## config.mk

```make
export PLATFORM = asap7
export DESIGN_NAME = buzz_monitor
export DESIGN_NICKNAME = d
export VERILOG_FILES = /design/src/rtl/buzz_pkg.sv /design/src/rtl/buzz_edge_sync.sv /design/src/rtl/buzz_monitor.sv
export SDC_FILE = /design/constraint.sdc
export NUM_CORES = 1
export LEC_CHECK = 0
export BUFFER_PORTS_ARGS = -buffer_cell BUFx2_ASAP7_75t_R
export CORE_AREA = 0.5 0.5 10.8 11
export CORNER = BC
export CTS_BUF_LIST = BUFx4_ASAP7_75t_R BUFx8_ASAP7_75t_R
export CTS_CLUSTER_DIAMETER = 50
export CTS_CLUSTER_SIZE = 25
export DETAILED_ROUTE_END_ITERATION = 12
export DIE_AREA = 0 0 11.3 11.5
export PLACE_DENSITY = 0.85
export SKIP_LAST_GASP = 1
export SYNTH_ARGS = -nofsm -noshare
export SYNTH_HDL_FRONTEND = slang
export SYNTH_SLANG_ARGS = --single-unit
export TNS_END_PERCENT = 20
```

## constraint.sdc

```tcl
# times in ps, capacitances in fF
create_clock -name clk -period 320 [get_ports clk]
set_input_delay 64 -clock clk [delete_from_list [all_inputs] [get_ports clk]]
set_output_delay 64 -clock clk [all_outputs]
set_load 1 [all_outputs]
```

## src/rtl/buzz_pkg.sv

```systemverilog
// Purpose: shared types and default constants for the buzzer tone-line receivers.
// Latency: n/a (package only).
// Backpressure: n/a (package only).
package buzz_pkg;

    // Receiver decode state: waiting for tone, inside a beep, between beeps of a burst
    typedef enum logic [1:0] {
        IDLE = 2'd0,
        TONE = 2'd1,
        GAP  = 2'd2
    } buzz_state_t;

    // Defaults sized for a ~1 kHz-class tone on a fast core clock
    localparam int TONE_TO_DEF  = 32768;
    localparam int MIN_BEEP_DEF = 1024;
    localparam int BURST_TO_DEF = 33554432;

    // Metastability depth of the tone-line synchronizer
    localparam int SYNC_STAGES = 2;

endpackage

```

## src/rtl/buzz_edge_sync.sv

```systemverilog
// Purpose: synchronizes an asynchronous line and flags every level change as a one-cycle edge strobe.
// Latency: a pin change shows up as edge_stb 3 clocks later (sampled on the 3rd rising edge).
// Backpressure: none; free-running strobe, every change produces exactly one strobe.
//
// Ports:
//   clk       system clock
//   rst_n     asynchronous active-low reset
//   din       asynchronous input line (idle high)
//   edge_stb  one-cycle strobe per synchronized level change
module buzz_edge_sync
    import buzz_pkg::*;
(
    input  logic clk,
    input  logic rst_n,
    input  logic din,
    output logic edge_stb
);

    logic [SYNC_STAGES-1:0] sync_q;
    logic                   hist_q;

    // Everything resets to the idle-high level so that releasing reset on an
    // idle line never looks like a change.
    always_ff @(posedge clk or negedge rst_n) begin
        if (!rst_n) begin
            sync_q <= '1;
            hist_q <= 1'b1;
        end else begin
            sync_q <= {sync_q[SYNC_STAGES-2:0], din};
            hist_q <= sync_q[SYNC_STAGES-1];
        end
    end

    assign edge_stb = hist_q ^ sync_q[SYNC_STAGES-1];

endmodule

```

## src/rtl/buzz_monitor.sv

```systemverilog
// Purpose: decodes an active-low square-wave tone line into accepted beeps and per-burst beep counts.
// Latency: edge seen 3 clocks after the pin; beep_pulse TONE_TO clocks after the last edge; burst_valid BURST_TO clocks later.
// Backpressure: none; strobes are single-cycle and must be captured by the consumer when they fire.
//
// Ports:
//   clk, rst_n   clock and asynchronous active-low reset
//   beep_n       asynchronous tone line, idle high
//   tone_active  high while a tone is in progress
//   beep_pulse   one-cycle strobe per accepted beep
//   burst_valid  one-cycle strobe when a burst with at least one beep ends
//   burst_count  beeps in the last completed burst (saturating), held until next burst_valid
//   tone_period  last measured edge-to-edge half-period; built only with BUZZ_MON_PERIOD_EN, else 0
module buzz_monitor
    import buzz_pkg::*;
#(
    parameter int TONE_TO  = TONE_TO_DEF,
    parameter int MIN_BEEP = MIN_BEEP_DEF,
    parameter int BURST_TO = BURST_TO_DEF,
    parameter int CNT_W    = 8
) (
    input  logic             clk,
    input  logic             rst_n,
    input  logic             beep_n,
    output logic             tone_active,
    output logic             beep_pulse,
    output logic             burst_valid,
    output logic [CNT_W-1:0] burst_count,
    output logic [15:0]      tone_period
);

    localparam int TT_W   = $clog2(TONE_TO);
    localparam int BT_W   = $clog2(BURST_TO);
    localparam int SPAN_W = $clog2(MIN_BEEP + 1);

    localparam logic [TT_W-1:0]   TONE_LAST  = TT_W'(TONE_TO - 1);
    localparam logic [BT_W-1:0]   BURST_LAST = BT_W'(BURST_TO - 1);
    // Span only has to prove "long enough", so it stops counting at MIN_BEEP
    localparam logic [SPAN_W-1:0] SPAN_MAX   = SPAN_W'(MIN_BEEP);

    logic edge_stb;

    buzz_edge_sync u_sync (
        .clk      (clk),
        .rst_n    (rst_n),
        .din      (beep_n),
        .edge_stb (edge_stb)
    );

    buzz_state_t       state_q, state_d;
    logic [TT_W-1:0]   tone_tmr_q, tone_tmr_d;
    logic [BT_W-1:0]   gap_tmr_q, gap_tmr_d;
    logic [SPAN_W-1:0] span_q, span_d, span_inc;
    logic [SPAN_W-1:0] beep_len_q, beep_len_d;
    logic [CNT_W-1:0]  beep_cnt_q, beep_cnt_d;
    logic [CNT_W-1:0]  burst_count_q, burst_count_d;
    logic              beep_pulse_q, beep_pulse_d;
    logic              burst_valid_q, burst_valid_d;
    logic              tone_active_q;

    always_ff @(posedge clk or negedge rst_n) begin
        if (!rst_n) begin
            state_q       <= IDLE;
            tone_tmr_q    <= '0;
            gap_tmr_q     <= '0;
            span_q        <= '0;
            beep_len_q    <= '0;
            beep_cnt_q    <= '0;
            burst_count_q <= '0;
            beep_pulse_q  <= 1'b0;
            burst_valid_q <= 1'b0;
            tone_active_q <= 1'b0;
        end else begin
            state_q       <= state_d;
            tone_tmr_q    <= tone_tmr_d;
            gap_tmr_q     <= gap_tmr_d;
            span_q        <= span_d;
            beep_len_q    <= beep_len_d;
            beep_cnt_q    <= beep_cnt_d;
            burst_count_q <= burst_count_d;
            beep_pulse_q  <= beep_pulse_d;
            burst_valid_q <= burst_valid_d;
            tone_active_q <= (state_d == TONE);
        end
    end

    always_comb begin
        state_d       = state_q;
        tone_tmr_d    = tone_tmr_q;
        gap_tmr_d     = gap_tmr_q;
        span_d        = span_q;
        beep_len_d    = beep_len_q;
        beep_cnt_d    = beep_cnt_q;
        burst_count_d = burst_count_q;
        beep_pulse_d  = 1'b0;
        burst_valid_d = 1'b0;
        span_inc      = (span_q == SPAN_MAX) ? span_q : span_q + 1'b1;

        unique case (state_q)
            IDLE: begin
                if (edge_stb) begin
                    state_d    = TONE;
                    tone_tmr_d = '0;
                    span_d     = '0;
                    beep_len_d = '0;
                end
            end
            TONE: begin
                span_d = span_inc;
                // An edge on the expiry cycle keeps the beep alive
                if (edge_stb) begin
                    tone_tmr_d = '0;
                    // Length runs from the first edge to this one
                    beep_len_d = span_inc;
                end else if (tone_tmr_q == TONE_LAST) begin
                    state_d   = GAP;
                    gap_tmr_d = '0;
                    if (beep_len_q >= SPAN_MAX) begin
                        beep_pulse_d = 1'b1;
                        if (beep_cnt_q != {CNT_W{1'b1}}) begin
                            beep_cnt_d = beep_cnt_q + 1'b1;
                        end
                    end
                end else begin
                    tone_tmr_d = tone_tmr_q + 1'b1;
                end
            end
            GAP: begin
                if (edge_stb) begin
                    // Next beep of the same burst starts fresh
                    state_d    = TONE;
                    gap_tmr_d  = '0;
                    tone_tmr_d = '0;
                    span_d     = '0;
                    beep_len_d = '0;
                end else if (gap_tmr_q == BURST_LAST) begin
                    state_d    = IDLE;
                    beep_cnt_d = '0;
                    if (beep_cnt_q != '0) begin
                        burst_count_d = beep_cnt_q;
                        burst_valid_d = 1'b1;
                    end
                end else begin
                    gap_tmr_d = gap_tmr_q + 1'b1;
                end
            end
            default: state_d = IDLE;
        endcase
    end

    assign tone_active = tone_active_q;
    assign beep_pulse  = beep_pulse_q;
    assign burst_valid = burst_valid_q;
    assign burst_count = burst_count_q;

`ifdef BUZZ_MON_PERIOD_EN
    logic [15:0] per_cnt_q;
    logic [15:0] tone_period_q;

    // per_cnt restarts at 1 on every edge so the value loaded at the next
    // edge equals the number of clocks between the two edges.
    always_ff @(posedge clk or negedge rst_n) begin
        if (!rst_n) begin
            per_cnt_q     <= '0;
            tone_period_q <= '0;
        end else if (state_q == TONE) begin
            if (edge_stb) begin
                tone_period_q <= per_cnt_q;
                per_cnt_q     <= 16'd1;
            end else if (per_cnt_q != 16'hFFFF) begin
                per_cnt_q <= per_cnt_q + 16'd1;
            end
        end else if (edge_stb) begin
            per_cnt_q <= 16'd1;
        end
    end

    assign tone_period = tone_period_q;
`else
    assign tone_period = '0;
`endif

endmodule

```

After elaboration in Yosys (flattened, before gate mapping). Index checks and enable logic that the tools add are counted.

Logic and storage cells: 82. Flip-flop bits (word level): 86. Output and inout port bits: 27. Input port bits: 3.

Bitwise logic cells: 2. Order comparisons: 1. Equality and inequality tests: 17. Multiplexer cells: 35. Reduce and logical (&&, ||, !) cells: 11. $add $sub $neg: 4.

Operators with widths (count): 25-bit 2-to-1 mux (4); 25-bit one-hot mux with 2 select lines (1); 8-bit 2-to-1 mux (6); 15-bit 2-to-1 mux (3); 11-bit one-hot mux with 2 select lines (2); 11-bit 2-to-1 mux (3); 15-bit one-hot mux with 2 select lines (1); 25-bit by 1-bit adder with 25-bit output (second input constant) (1); 25-bit == test (second input constant) (1); 8-bit one-hot mux with 2 select lines (1); 15-bit by 1-bit adder with 15-bit output (second input constant) (1); 15-bit == test (second input constant) (1); 2-bit != test (second input constant) (7); 11-bit by 1-bit adder with 11-bit output (second input constant) (1); 11-bit == test (second input constant) (1); 11-bit greater-or-equal comparator (second input constant) (1); 2-bit 2-to-1 mux (5); 8-bit by 1-bit adder with 8-bit output (second input constant) (1); 1-bit 2-to-1 mux (8); 8-bit != test (second input constant) (1); 4-bit AND reduction (2); 8-bit nonzero test (1); 7-bit AND reduction (1); 3-bit != test (second input constant) (2); other kinds (11) (14).

Logic depth before layout (Yosys ltp). Gate-level depths: netlist of the first run.

Depth after elaboration: 6. Mapped depth: 8.

Hierarchy. A second synthesis of the first run with hierarchy kept.

Cell total of the unflattened synthesis: 459. Area total of the unflattened synthesis: 63.962 µm².

By module, submodules not included: buzz_monitor (instances 1, seq. area each 27.294 µm², area each 62.519 µm², cells an instance 452); buzz_edge_sync (instances 1, seq. area each 1.137 µm², area each 1.443 µm², cells an instance 7).

Worst setup path before layout of the first run. OpenSTA, ideal clock, no wires.

Path kind: register -> register. From: reg gap_tmr_q[3]. To: reg gap_tmr_q[22]. Buffers on the path: 2. Arrival time: 225.0 ps. Path slack: 79.7 ps. Required time: 304.6 ps. Stages on the path, launching flop included: 8. Setup time: 15.4 ps. Cell sequence: DFFASRHQNx1 -> OR5x1 -> BUFx6f -> OR5x1 -> BUFx6f -> OR2x4 -> OR5x1 -> OAI21x1.

Word-level cells in the longest chain between the ends: 4. Elaborated cells on any way between the ends: 7. Those cells by class: add/sub (1); eq/ne (2); mux (3); reduce/logical (1).

Ends and longest elaborated chain: start: declaration (RTL line buzz_monitor.sv:51) `logic [BT_W-1:0] gap_tmr_q, gap_tmr_d;`; start signal: assignment (RTL line buzz_monitor.sv:75) `gap_tmr_q <= gap_tmr_d;`; 25-bit by 1-bit adder with 25-bit output (RTL line buzz_monitor.sv:143) `gap_tmr_d = gap_tmr_q + 1'b1;`; 25-bit 2-to-1 mux (RTL line buzz_monitor.sv:135) `end else if (gap_tmr_q == BURST_LAST) begin`; 25-bit 2-to-1 mux (RTL line buzz_monitor.sv:128) `if (edge_stb) begin`; 25-bit one-hot mux with 2 select lines (RTL line buzz_monitor.sv:98) `unique case (state_q)`.

Several ways; a longest one is shown, not always the timed one. The select of a mux whose other input is x is not followed. A chain may end at the register's enable or synchronous reset.

Final worst setup path of the first run.
From: reg gap_tmr_q[5]. To: reg gap_tmr_q[14].

Same word-level chain as after synthesis.

==> metrics, run 1 <==
Leakage 33.8 nW; core area 105 um^2; CP Capture Type flip-flop; gr usage total 10.6%; DRT antenna net count 0; Worst path most repeated cell OR3x1; Finished Layout Cells 622; clock root buffer BUFx4; CTS Sinks 75; vias in the first global route 3968; Crit Path Category flip-flop to flip-flop; CP arrival 300 ps; clock tree buffer depth 2; final hold vios 0; post-layout util 66.8%; Gate Count Post-Synth 470; Post-DP Area 68.7 um^2; TritonCTS Buffers 9; hold_buf cts 0; internal power 379 uW; total chip power 606 uW; yosys warns 1; Inst Count DP 606; worst-skew pair later-pin latency 48 ps; Hold Crit Class input port to flip-flop; Max Transition Viols Final 0; largest family of logic cells by synthesized area compound AO/OA/AOI/OAI gates; IO buf count 13; post-synthesis simple-gate area fraction 22.4%; fin crit period 267 ps; fin crit share 83.3%; Worst-path clk slew 19 ps; syn_area_per_cell 0.138 um^2; post-synthesis sequential area ratio 43.8%; Peak VDD IR 3.37 mV; grt ovf 0; CTS tree built; skew final 3.44 ps; sequential power share 48.0%; gpl congestion 0.598; largest net degree at the start of global routing 41; Area Growth Syn to Fin 8.29%; full die area 130 um^2; total negative slack 0 ps; chip height 11.5 um; clock network power share 34.7%; Final setup viols 0; worst endpoint required time 353 ps; share of cells above drive strength 1 21.1%; H-tree Lvls 3; 1st-iter DRT viols 166; critical path cell sequence OR3x2 > OR3x1 > OR3x1 > NAND2x1 > AO32x1; DIE WIDTH 11.3 um; status finished, final reports clean; adder-cell share of the synthesized area 0%; Rows 38; Design Area, Final 70.3 um^2; switching share of power 37.3%; first-pass GRT wire length 1790 um; Critical Path Max Stage Delay 59 ps; Comb power frac 17.3%; CTS resizes 0; Slew Limit Headroom 53.2%; critical path's slowest cell DFFASRHQNx1; RSZ-0062 raised after global routing no; #FFs+latches synth 75; final worst setup slack 53.3 ps; Post-CTS Repair Setup Buffers 0; xor-xnor portion of the synthesized cell area 0.741%; Compound-Gate Fraction of Synth Area 23.6%; DR vias/cell 7.15; Avg WL per Cell 1.74 um; mapped cell area 64.9 um^2; Final nets 544; Startpoint Class flip-flop; I/O pins 30; DPL Wire Length 783 um; Unique masters post-synth 37; 1st-pass router iterations 4; # diodes 0; slew of the pin with the lowest slew margin 150 ps; Residual DRC 0; CP Max Fanout 11; maxcap violations 0; Sw Pwr 226 uW; final WL 1080 um; power per cell area 8610 nW/um^2; Max Fclk 3750 MHz; WHS 14.8 ps; total number of vias 4448; Placement Setup Slack 59.7 ps; Initial Utilization 61.7%
Yosys cell counts:
| library cell | count | area (um^2) |
|---|---|---|
| OR3x2 | 4 | 0.408 |
| DFFASRHQNx1 | 75 | 28.4 |
| BUFx3 | 5 | 0.437 |
| BUFx6f | 3 | 0.437 |
| OR3x1 | 25 | 2.19 |
| AOI22x1 | 1 | 0.146 |
| BUFx4f | 2 | 0.233 |
| OAI21x1 | 34 | 3.97 |
| OR5x1 | 7 | 0.816 |
| OA211x2 | 6 | 0.700 |
| AO221x1 | 2 | 0.292 |
| AOI211x1 | 4 | 0.700 |
| AND5x1 | 4 | 0.467 |
| OAI22x1 | 10 | 1.46 |
| AOI21x1 | 11 | 1.28 |
| OA22x2 | 1 | 0.146 |
| NOR3x1 | 1 | 0.160 |
| AND3x1 | 13 | 1.14 |
| NOR2x1 | 18 | 1.57 |
| AND4x1 | 2 | 0.204 |
| OR4x2 | 3 | 0.350 |
| TIEHIx1 | 1 | 0.0437 |
| XNOR2x2 | 2 | 0.321 |
| INVx2 | 1 | 0.0583 |
| AND2x2 | 8 | 0.700 |
| XOR2x2 | 1 | 0.160 |
| NAND2x1 | 24 | 2.10 |
| BUFx2 | 37 | 2.70 |
| OR4x1 | 26 | 2.65 |
| OA21x2 | 37 | 3.78 |
| OR2x2 | 17 | 1.49 |
| TIELOx1 | 1 | 0.0437 |
| OR2x4 | 1 | 0.117 |
| AO21x1 | 29 | 2.54 |
| INVx1 | 50 | 2.19 |
| AO32x1 | 3 | 0.350 |
| NAND3x1 | 1 | 0.160 |
worst max-delay path: cells and delay by family (launching register included):
family / cells / cell delay [ps]
DFF: 1 / 59
AOI/OAI and AO/OA: 1 / 27
and+or+nand+nor: 4 / 166
cells in the final DEF, fill, tap and decap left out, types with 2 or more instances in the layout:
cell type / netlist / final
OR2x2: 17 / 17
OAI21x1: 34 / 34
OAI22x1: 10 / 10
INVx1: 50 / 50
OA21x2: 37 / 37
OA211x2: 6 / 6
BUFx2: 37 / 13
AND2x2: 8 / 8
AND5x1: 4 / 4
BUFx4: 0 / 9
DFFASRHQNx1: 75 / 75
NOR2x1: 18 / 18
OR4x2: 3 / 3
OR3x2: 4 / 4
INVx2: 1 / 5
BUFx3: 5 / 4
OR3x1: 25 / 25
TIELOx1: 1 / 16
OR4x1: 26 / 26
XNOR2x2: 2 / 2
AND3x1: 13 / 13
TIEHIx1: 1 / 75
AOI21x1: 11 / 11
OR5x1: 7 / 7
AND4x1: 2 / 2
AO32x1: 3 / 3
AOI211x1: 4 / 4
AO221x1: 2 / 2
NAND2x1: 24 / 24
AO21x1: 29 / 29
cells by family (layout without fill, tap and decap cells):
logic type             after synthesis  after routing
AO/OA/AOI/OAI                      138            138
XOR/XNOR                             3              3
buffers and inverters               98             85
flip-flops                          75             75
other                                2             91
AND/OR/NAND/NOR                    154            154
state kept, by name, indices dropped and copies added (netlist names):
register       cells
burst_count        8
state_q            2
u_sync.hist_q      1
gap_tmr_q         25
tone_tmr_q        15
burst_valid        1
beep_cnt_q         8
beep_len_q         1
span_q            11
beep_pulse         1
u_sync.sync_q      2
path summary, 6_finish.rpt:
kind,startpoint,to,slack (ps),depth (start not counted)
min in group asynchronous,rst_n,span_q[3],36,1
min reg2reg,u_sync.sync_q[0],u_sync.sync_q[1],29,1
max in group asynchronous,rst_n,gap_tmr_q[22],214,2
max reg2reg,gap_tmr_q[5],gap_tmr_q[14],53,5
max,gap_tmr_q[5],gap_tmr_q[14],53,5
min,beep_n,u_sync.sync_q[0],15,1
power groups by stage:
stage	Clock [mW]	Combinational, mW	Sequential (mW)
2_1_floorplan	0	0.102	0.289
3_3_place_gp	0	0.102	0.296
3_5_place_dp	0	0.104	0.297
4_1_cts	0.212	0.104	0.290
5_1_grt	0.223	0.111	0.293
6_report	0.210	0.105	0.291
layer usage:
| layer | vias up | track usage [%] | wire length, um |
|---|---|---|---|
| M7 | - | 0 | 0 |
| M6 | 0 | 0 | 0 |
| M5 | 0 | 3.10 | 20 |
| M4 | 26 | 1.77 | 109 |
| M3 | 289 | 20.6 | 554 |
| M2 | 2460 | 27.1 | 398 |
| M1 | 1673 | - | - |
area by class of cell:
| class | instances | area [um^2] |
|---|---|---|
| fillers | 533 | 35.0 |
| multi-input cells | 295 | 30.4 |
| flip-flops and latches | 75 | 28.4 |
| tie cells | 91 | 3.98 |
| inverters | 51 | 2.25 |
| well taps | 76 | 2.22 |
| repair buffers | 18 | 1.44 |
| clock buffers | 9 | 0.919 |
| clock inverters | 7 | 0.714 |
No activity file was read; power rests on OpenSTA's default activity.
==> inputs of run 2 (changes only) <==
--- a/config.mk
+++ b/config.mk
@@ -5,15 +5,16 @@
 export SDC_FILE = /design/constraint.sdc
 export NUM_CORES = 1
 export LEC_CHECK = 0
+export ABC_AREA = 1
 export BUFFER_PORTS_ARGS = -buffer_cell BUFx2_ASAP7_75t_R
-export CORE_AREA = 0.5 0.5 10.8 11
+export CORE_AREA = 0.5 0.5 11.7 11.9
 export CORNER = BC
 export CTS_BUF_LIST = BUFx4_ASAP7_75t_R BUFx8_ASAP7_75t_R
 export CTS_CLUSTER_DIAMETER = 50
 export CTS_CLUSTER_SIZE = 25
 export DETAILED_ROUTE_END_ITERATION = 12
-export DIE_AREA = 0 0 11.3 11.5
-export PLACE_DENSITY = 0.85
+export DIE_AREA = 0 0 12.2 12.4
+export PLACE_DENSITY = 0.81
 export SKIP_LAST_GASP = 1
 export SYNTH_ARGS = -nofsm -noshare
 export SYNTH_HDL_FRONTEND = slang
==> constraint.sdc (replaced) <==
# times in ps, capacitances in fF
create_clock -name clk -period 230 [get_ports clk]
set_input_delay 46 -clock clk [delete_from_list [all_inputs] [get_ports clk]]
set_output_delay 46 -clock clk [all_outputs]
set_load 1 [all_outputs]
==> run 2 against run 1 <==
  * Area after synthesis is 6.8% higher
  * Sequential cell count stayed put
  * Core utilization decreased by 3.8 points
  * Count of clock-buffer cells in the layout grew 1
  * Worst hold slack worse by 7.3 ps
  * Clock power up 39%
  * First-iteration DRC count down 63%
  * Sequential power up 32%
  * Largest power group unchanged
==> metrics, run 2 <==
status finished, final reports clean; TritonCTS Buffers 9; first-pass GRT wire length 1910 um; critical path's slowest cell DFFASRHQNx1; gr usage total 9.76%; footprint of the multi-input gates 34.6 um^2; fillers 656; grt ovf 0; cell taking the most area after synthesis DFFASRHQNx1; worst endpoint required time 264 ps; clock network power share 34.7%; slew of the pin with the lowest slew margin 81.4 ps; Largest regs gap_tmr_q (25), tone_tmr_q (15), span_q (11); CP Max Fanout 6; CP Capture Type flip-flop; CTS resizes 0; commonest non-fill, non-tap cell in the layout INVx1; mapped cell area 69.3 um^2; clock tree buffer depth 2; Reg-to-Reg Start gap_tmr_q[1]; gpl congestion 0.549; # diodes 0; WHS 7.53 ps; yosys warns 1; IO buf count 13; DRT antenna net count 0; Worst-path clk slew 18 ps; internal power 528 uW; Rows 42; fraction of registers with async set/reset 100%; cell family with most CP delay simple AND/OR/NAND/NOR gates; Initial Utilization 55.0%; power per cell area 10600 nW/um^2; Design Area, Final 79.4 um^2; Post-DP Area 77.9 um^2; most frequent cell after synthesis INVx1; post-synthesis sequential area ratio 41.0%; CTS Sinks 75; reg2reg path depth 9; final hold vios 0; Final setup viols 0; Max Transition Viols Final 0; Commonest cells post-synth INVx1 (79), NAND2x1 (76), DFFASRHQNx1 (75), OAI21x1 (60), NOR2x1 (39); I/O pins 30; total negative slack 0 ps; Crit Path Category flip-flop to flip-flop; syn_area_per_cell 0.136 um^2; total number of vias 4536; max reg flops 25; core area 126 um^2; reg2reg setup slack 10 ps; Slew Limit Headroom 74.6%; sequential power share 45.8%; Register Area 28.4 um^2; Hold Crit Class input port to flip-flop; Peak VDD IR 6.09 mV; H-tree Lvls 3; DIE WIDTH 12.2 um; vias in the first global route 4358; top cells by area, synth DFFASRHQNx1 (41%), OAI21x1 (10%), NAND2x1 (9.6%), INVx1 (5.0%), NOR2x1 (4.9%); 1st-pass router iterations 3; Area Growth Syn to Fin 14.5%; Avg WL per Cell 1.53 um; most frequent cells in the layout INVx1 (79), NAND2x1 (76), DFFASRHQNx1 (75), TIEHIx1 (75), OAI21x1 (60); switching share of power 37.3%; chip height 12.4 um; Gate Count Post-Synth 509; Finished Layout Cells 725; final WL 1110 um; #FFs+latches synth 75; hold depth 2; largest net degree at the start of global routing 25; critical path cell sequence NOR2x2 > NAND2x2 > NOR2x2 > NAND2x2 > INVx1 > NAND2x1 > AND2x2 > OAI21x1 > NAND2x1; Comb power frac 19.5%; Max Fclk 4550 MHz; crit path buf inv count 1; share of cells above drive strength 1 19.8%; HP Start beep_n; clock root buffer BUFx4; fin crit share 95.5%; Top reg by flops gap_tmr_q; Final nets 640; maxcap violations 0; reg-to-reg endpoint gap_tmr_q[17]; CP arrival 254 ps; Synth top area share 41.0%; Unique masters post-synth 34; RSZ-0062 raised after global routing no; 1st-iter DRT viols 62; Inst Count DP 709; Startpoint Class flip-flop; full die area 151 um^2; Post-CTS Repair Setup Buffers 0; worst-skew pair later-pin latency 48 ps; fin crit period 220 ps; Hold Path End u_sync.sync_q[0]; DR vias/cell 6.26; CTS tree built; dominant synthesized flop cell DFFASRHQNx1; post-layout util 62.9%; Critical Path Max Stage Delay 54 ps; Residual DRC 0; DPL Wire Length 858 um; skew final 3.11 ps; Sw Pwr 313 uW; Leakage 40.5 nW
==> run 2: changes by cell type after synthesis, moves of 21 or more <==
| cell | previous run | this run |
|---|---|---|
| OAI21x1 | 34 | 60 |
| NAND2x1 | 24 | 76 |
| OA21x2 | 37 | 8 |
| OR3x1 | 25 | 1 |
| NOR2x1 | 18 | 39 |
| INVx1 | 50 | 79 |
| OR4x1 | 26 | 3 |
==> run 2: area by class of cell <==
| type | count | share of cell area, % |
|---|---|---|
| multi-input cells | 321 | 43.6 |
| clock inverters | 5 | 0.459 |
| repair buffers | 53 | 5.73 |
| flip-flops and latches | 75 | 35.8 |
| clock buffers | 10 | 1.29 |
| well taps | 84 | 3.08 |
| tie cells | 91 | 5.01 |
| inverters | 86 | 5.01 |
==> run 2: timing repair <==
action,4_1_cts,5_1_grt
hold buffers,1,0
hold endpoints to repair,1,0
endpoints found under the setup margin,0,0
==> run 2: per-stage QoR <==
stage | power [mW] | setup WS, ps
after floorplan | 0.529 | 1.06
after global placement | 0.550 | 16.9
after detailed placement | 0.556 | 13.4
after CTS | 0.843 | 11.0
after global routing | 0.873 | 2.17
final | 0.841 | 10.3
==> run 2: cells by family after synthesis <==
family	count (synthesis)	synth area share, %
and+or+nand+nor	193	28.7
AOI/OAI and AO/OA	117	18.7
buffers and inverters	111	8.92
DFF	75	41.0
xor gates and xnor gates	11	2.54
other	2	0.126
==> run 2: worst max-delay path by stage <==
stage,slack [ps],endpoint,cells past startpoint,startpoint
final,10,gap_tmr_q[17],9,gap_tmr_q[1]
after global routing,2,gap_tmr_q[17],9,gap_tmr_q[1]
after CTS,11,gap_tmr_q[17],9,gap_tmr_q[1]
after detailed placement,13,gap_tmr_q[17],9,gap_tmr_q[1]
after global placement,17,gap_tmr_q[17],9,gap_tmr_q[1]
after floorplan,1,beep_cnt_q[6],10,gap_tmr_q[0]
==> run 2: routing by layer <==
metal	GRT usage (%)	vias up	wire, um
M1	-	1772	-
M2	20.8	2544	410
M3	21.3	187	604
M4	2.00	33	67
M5	3.48	0	28
M6	0	0	0
M7	0	-	0
==> run 2: power by group through the flow <==
stage	sequential [mW]	combinational (mW)	clock, mW
finish	0.385	0.164	0.292
global route	0.387	0.173	0.314
CTS	0.385	0.163	0.295
detailed placement	0.393	0.163	0
global placement	0.392	0.159	0
floorplan	0.391	0.138	0
==> inputs of run 3 (changes only) <==
--- a/config.mk
+++ b/config.mk
@@ -7,16 +7,19 @@
 export LEC_CHECK = 0
 export ABC_AREA = 1
 export BUFFER_PORTS_ARGS = -buffer_cell BUFx2_ASAP7_75t_R
-export CORE_AREA = 0.5 0.5 11.7 11.9
+export CELL_PAD_IN_SITES_DETAIL_PLACEMENT = 1
+export CELL_PAD_IN_SITES_GLOBAL_PLACEMENT = 1
+export CORE_AREA = 0.5 0.5 12.9 13.1
 export CORNER = BC
 export CTS_BUF_LIST = BUFx4_ASAP7_75t_R BUFx8_ASAP7_75t_R
 export CTS_CLUSTER_DIAMETER = 50
-export CTS_CLUSTER_SIZE = 25
 export DETAILED_ROUTE_END_ITERATION = 12
-export DIE_AREA = 0 0 12.2 12.4
-export PLACE_DENSITY = 0.81
+export DIE_AREA = 0 0 13.4 13.6
+export PLACE_DENSITY = 0.8
 export SKIP_LAST_GASP = 1
 export SYNTH_ARGS = -nofsm -noshare
 export SYNTH_HDL_FRONTEND = slang
+export SYNTH_HIERARCHICAL = 1
+export SYNTH_MINIMUM_KEEP_SIZE = 0
 export SYNTH_SLANG_ARGS = --single-unit
 export TNS_END_PERCENT = 20
==> run 3 against run 2 <==
  * First-iteration DRC count rose by 26%
  * Maximum frequency fell by 2.0%
  * Global-route usage fell by 1.3 points
  * Non-clock buffer count fell by 15
  * Combinational power rose by 20%
  * Worst hold slack got worse by 4.3 ps
  * Critical endpoint is now gap_tmr_q[9]
  * Power rose by 3.7%
==> metrics, run 3 <==
reg2reg path depth 8; final hold vios 0; mapped cell area 68.6 um^2; syn_area_per_cell 0.138 um^2; final worst setup slack 5.70 ps; clock root buffer BUFx4; Gate Count Post-Synth 496; fin crit share 97.5%; Rows 46; 1st-pass router iterations 3; fraction of registers with async set/reset 100%; 1st-iter DRT viols 78; Initial Utilization 44.9%; largest net degree at the start of global routing 41; CTS Sinks 75; # diodes 0; #FFs+latches synth 75; Top reg by flops gap_tmr_q; DR vias/cell 6.06; Inst Count DP 679; DRT antenna net count 0; grt ovf 0; fin crit period 224 ps; Area Growth Syn to Fin 13.0%; core area 153 um^2; routed wl M4 63 um; Final setup viols 0; Avg WL per Cell 1.65 um; gr usage total 8.44%; top cells by area, synth DFFASRHQNx1 (41%), OAI21x1 (11%), NAND2x1 (8.9%), NOR2x1 (5.6%), INVx1 (5.0%); Worst-path clk slew 18 ps; Placement Setup Slack 5.06 ps; most frequent cells in the layout INVx1 (78), DFFASRHQNx1 (75), TIEHIx1 (75); worst endpoint required time 265 ps; TritonCTS Buffers 9; Peak VDD IR 3.76 mV; sequential power share 43.7%; switching share of power 39.1%; most frequent cell after synthesis INVx1; Synth top area share 41.4%; Leakage 37.9 nW; dominant synthesized flop cell DFFASRHQNx1; skew final 2.99 ps; total number of vias 4263; DIE WIDTH 13.4 um; total chip power 872 uW; DPL Wire Length 866 um; status finished, final reports clean; internal power 531 uW; Residual DRC 0; I/O pins 30; clock network power share 33.8%; maxcap violations 0; chip height 13.6 um; Comb power frac 22.5%; worst-skew pair later-pin latency 48 ps; CP Capture Type flip-flop; slew of the pin with the lowest slew margin 91.3 ps; Max Transition Viols Final 0; H-tree Lvls 3; RSZ-0062 raised after global routing yes; CP arrival 259 ps; commonest non-fill, non-tap cell in the layout INVx1; IO buf count 13; routed wl M3 623 um; full die area 182 um^2; yosys warns 33; Sw Pwr 341 uW; Max Fclk 4460 MHz; Unique masters post-synth 36; WHS 3.24 ps; Crit Path Category flip-flop to flip-flop; max reg flops 25; Final nets 610; post-synthesis sequential area ratio 41.4%; Largest regs gap_tmr_q (25), tone_tmr_q (15), span_q (11); reg-to-reg endpoint gap_tmr_q[9]; Reg-to-Reg Start u_sync/sync_q[1]; Startpoint Class flip-flop; vias in the first global route 4381; DRT M2 WL 446 um; clock tree buffer depth 2; first-pass GRT wire length 1960 um; Hold Crit Class input port to async pin; Commonest cells post-synth INVx1 (78), DFFASRHQNx1 (75), NAND2x1 (70), OAI21x1 (63), NOR2x1 (44); power per cell area 11200 nW/um^2; Worst Setup SP u_sync/sync_q[1]; Finished Layout Cells 704; gpl congestion 0.518; Slew Limit Headroom 71.5%; CTS tree built; reg2reg setup slack 6 ps; cell taking the most area after synthesis DFFASRHQNx1; final WL 1160 um; share of cells above drive strength 1 18.8%; CP Max Fanout 16
==> run 3: cell count changes after synthesis, sizes merged, moves of 4 or more <==
cell | before | now
AO22 | 0 | 5
INV | 86 | 82
XOR2 | 8 | 18
NAND3 | 21 | 7
NAND2 | 84 | 75
NOR2 | 46 | 52
==> run 3: power by group through the flow <==
stage	sequential [mW]	clock (mW)	combinational (mW)
after global routing	0.384	0.315	0.207
after floorplan	0.389	0	0.160
final	0.381	0.294	0.196
after detailed placement	0.391	0	0.185
after CTS	0.382	0.302	0.187
after global placement	0.390	0	0.181
==> run 3: cell families after synthesis <==
family / share of synthesized area (%)
other: 0.191
buffers and inverters: 8.92
AO/OA/AOI/OAI: 19.2
AND/OR/NAND/NOR: 25.5
XOR/XNOR: 4.70
flip-flops: 41.4
==> run 3: how the worst max path moves through the flow <==
stage                    endpoint  slack, ps
finish               gap_tmr_q[9]          6
CTS                 beep_cnt_q[2]        0.7
detailed placement  beep_cnt_q[4]          5
global placement    beep_cnt_q[5]         11
floorplan           gap_tmr_q[15]          9
global route         gap_tmr_q[9]       -0.7
==> run 3: critical path, stage by stage (launching register included) <==
cell	delay, ps
DFFASRHQNx1	49
XOR2x1	25
INVx1	14
AND3x1	34
INVx3	19
NOR3x2	19
BUFx6f	25
OAI21x1	10
NAND2x1	9
==> run 3: through the flow <==
| step | instance area (um^2) | TNS [ps] | util [%] |
|---|---|---|---|
| 2_1_floorplan | 72.5 | 0 | - |
| 3_3_place_gp | 75.2 | 0 | 49.2 |
| 3_5_place_dp | 75.2 | 0 | 49.2 |
| 4_1_cts | 76.7 | 0 | 50.2 |
| 5_1_grt | 77.6 | -0.788 | 50.7 |
| 6_report | 77.6 | 0 | 50.7 |
==> run 3: timing repair <==
action | 4_1_cts | 5_1_grt
setup endpoints to repair | 0 | 27
hold endpoints to repair | 1 | 0
hold buffers | 1 | 0
setup buffers | 0 | 8
gates resized for setup | 0 | 1
==> run 3: per-layer routing <==
metal / global-route usage (%) / up-vias / share of wire, %
M6: 0 / 0 / 0
M2: 18.0 / 2409 / 38
M4: 2.71 / 30 / 5.4
M7: 0 / - / 0
M3: 18.2 / 136 / 54
M5: 2.05 / 0 / 2.3
M1: - / 1688 / -
==> run 3: layout make-up <==
type / instances / area [um^2]
Fill cell: 1065 / 75.4
Multi-Input combinational cell: 310 / 33.9
Sequential cell: 75 / 28.4
Tie cell: 91 / 3.98
Inverter: 82 / 3.70
Timing Repair Buffer: 38 / 3.38
Tap cell: 92 / 2.68
Clock buffer: 9 / 0.919
Clock inverter: 7 / 0.525
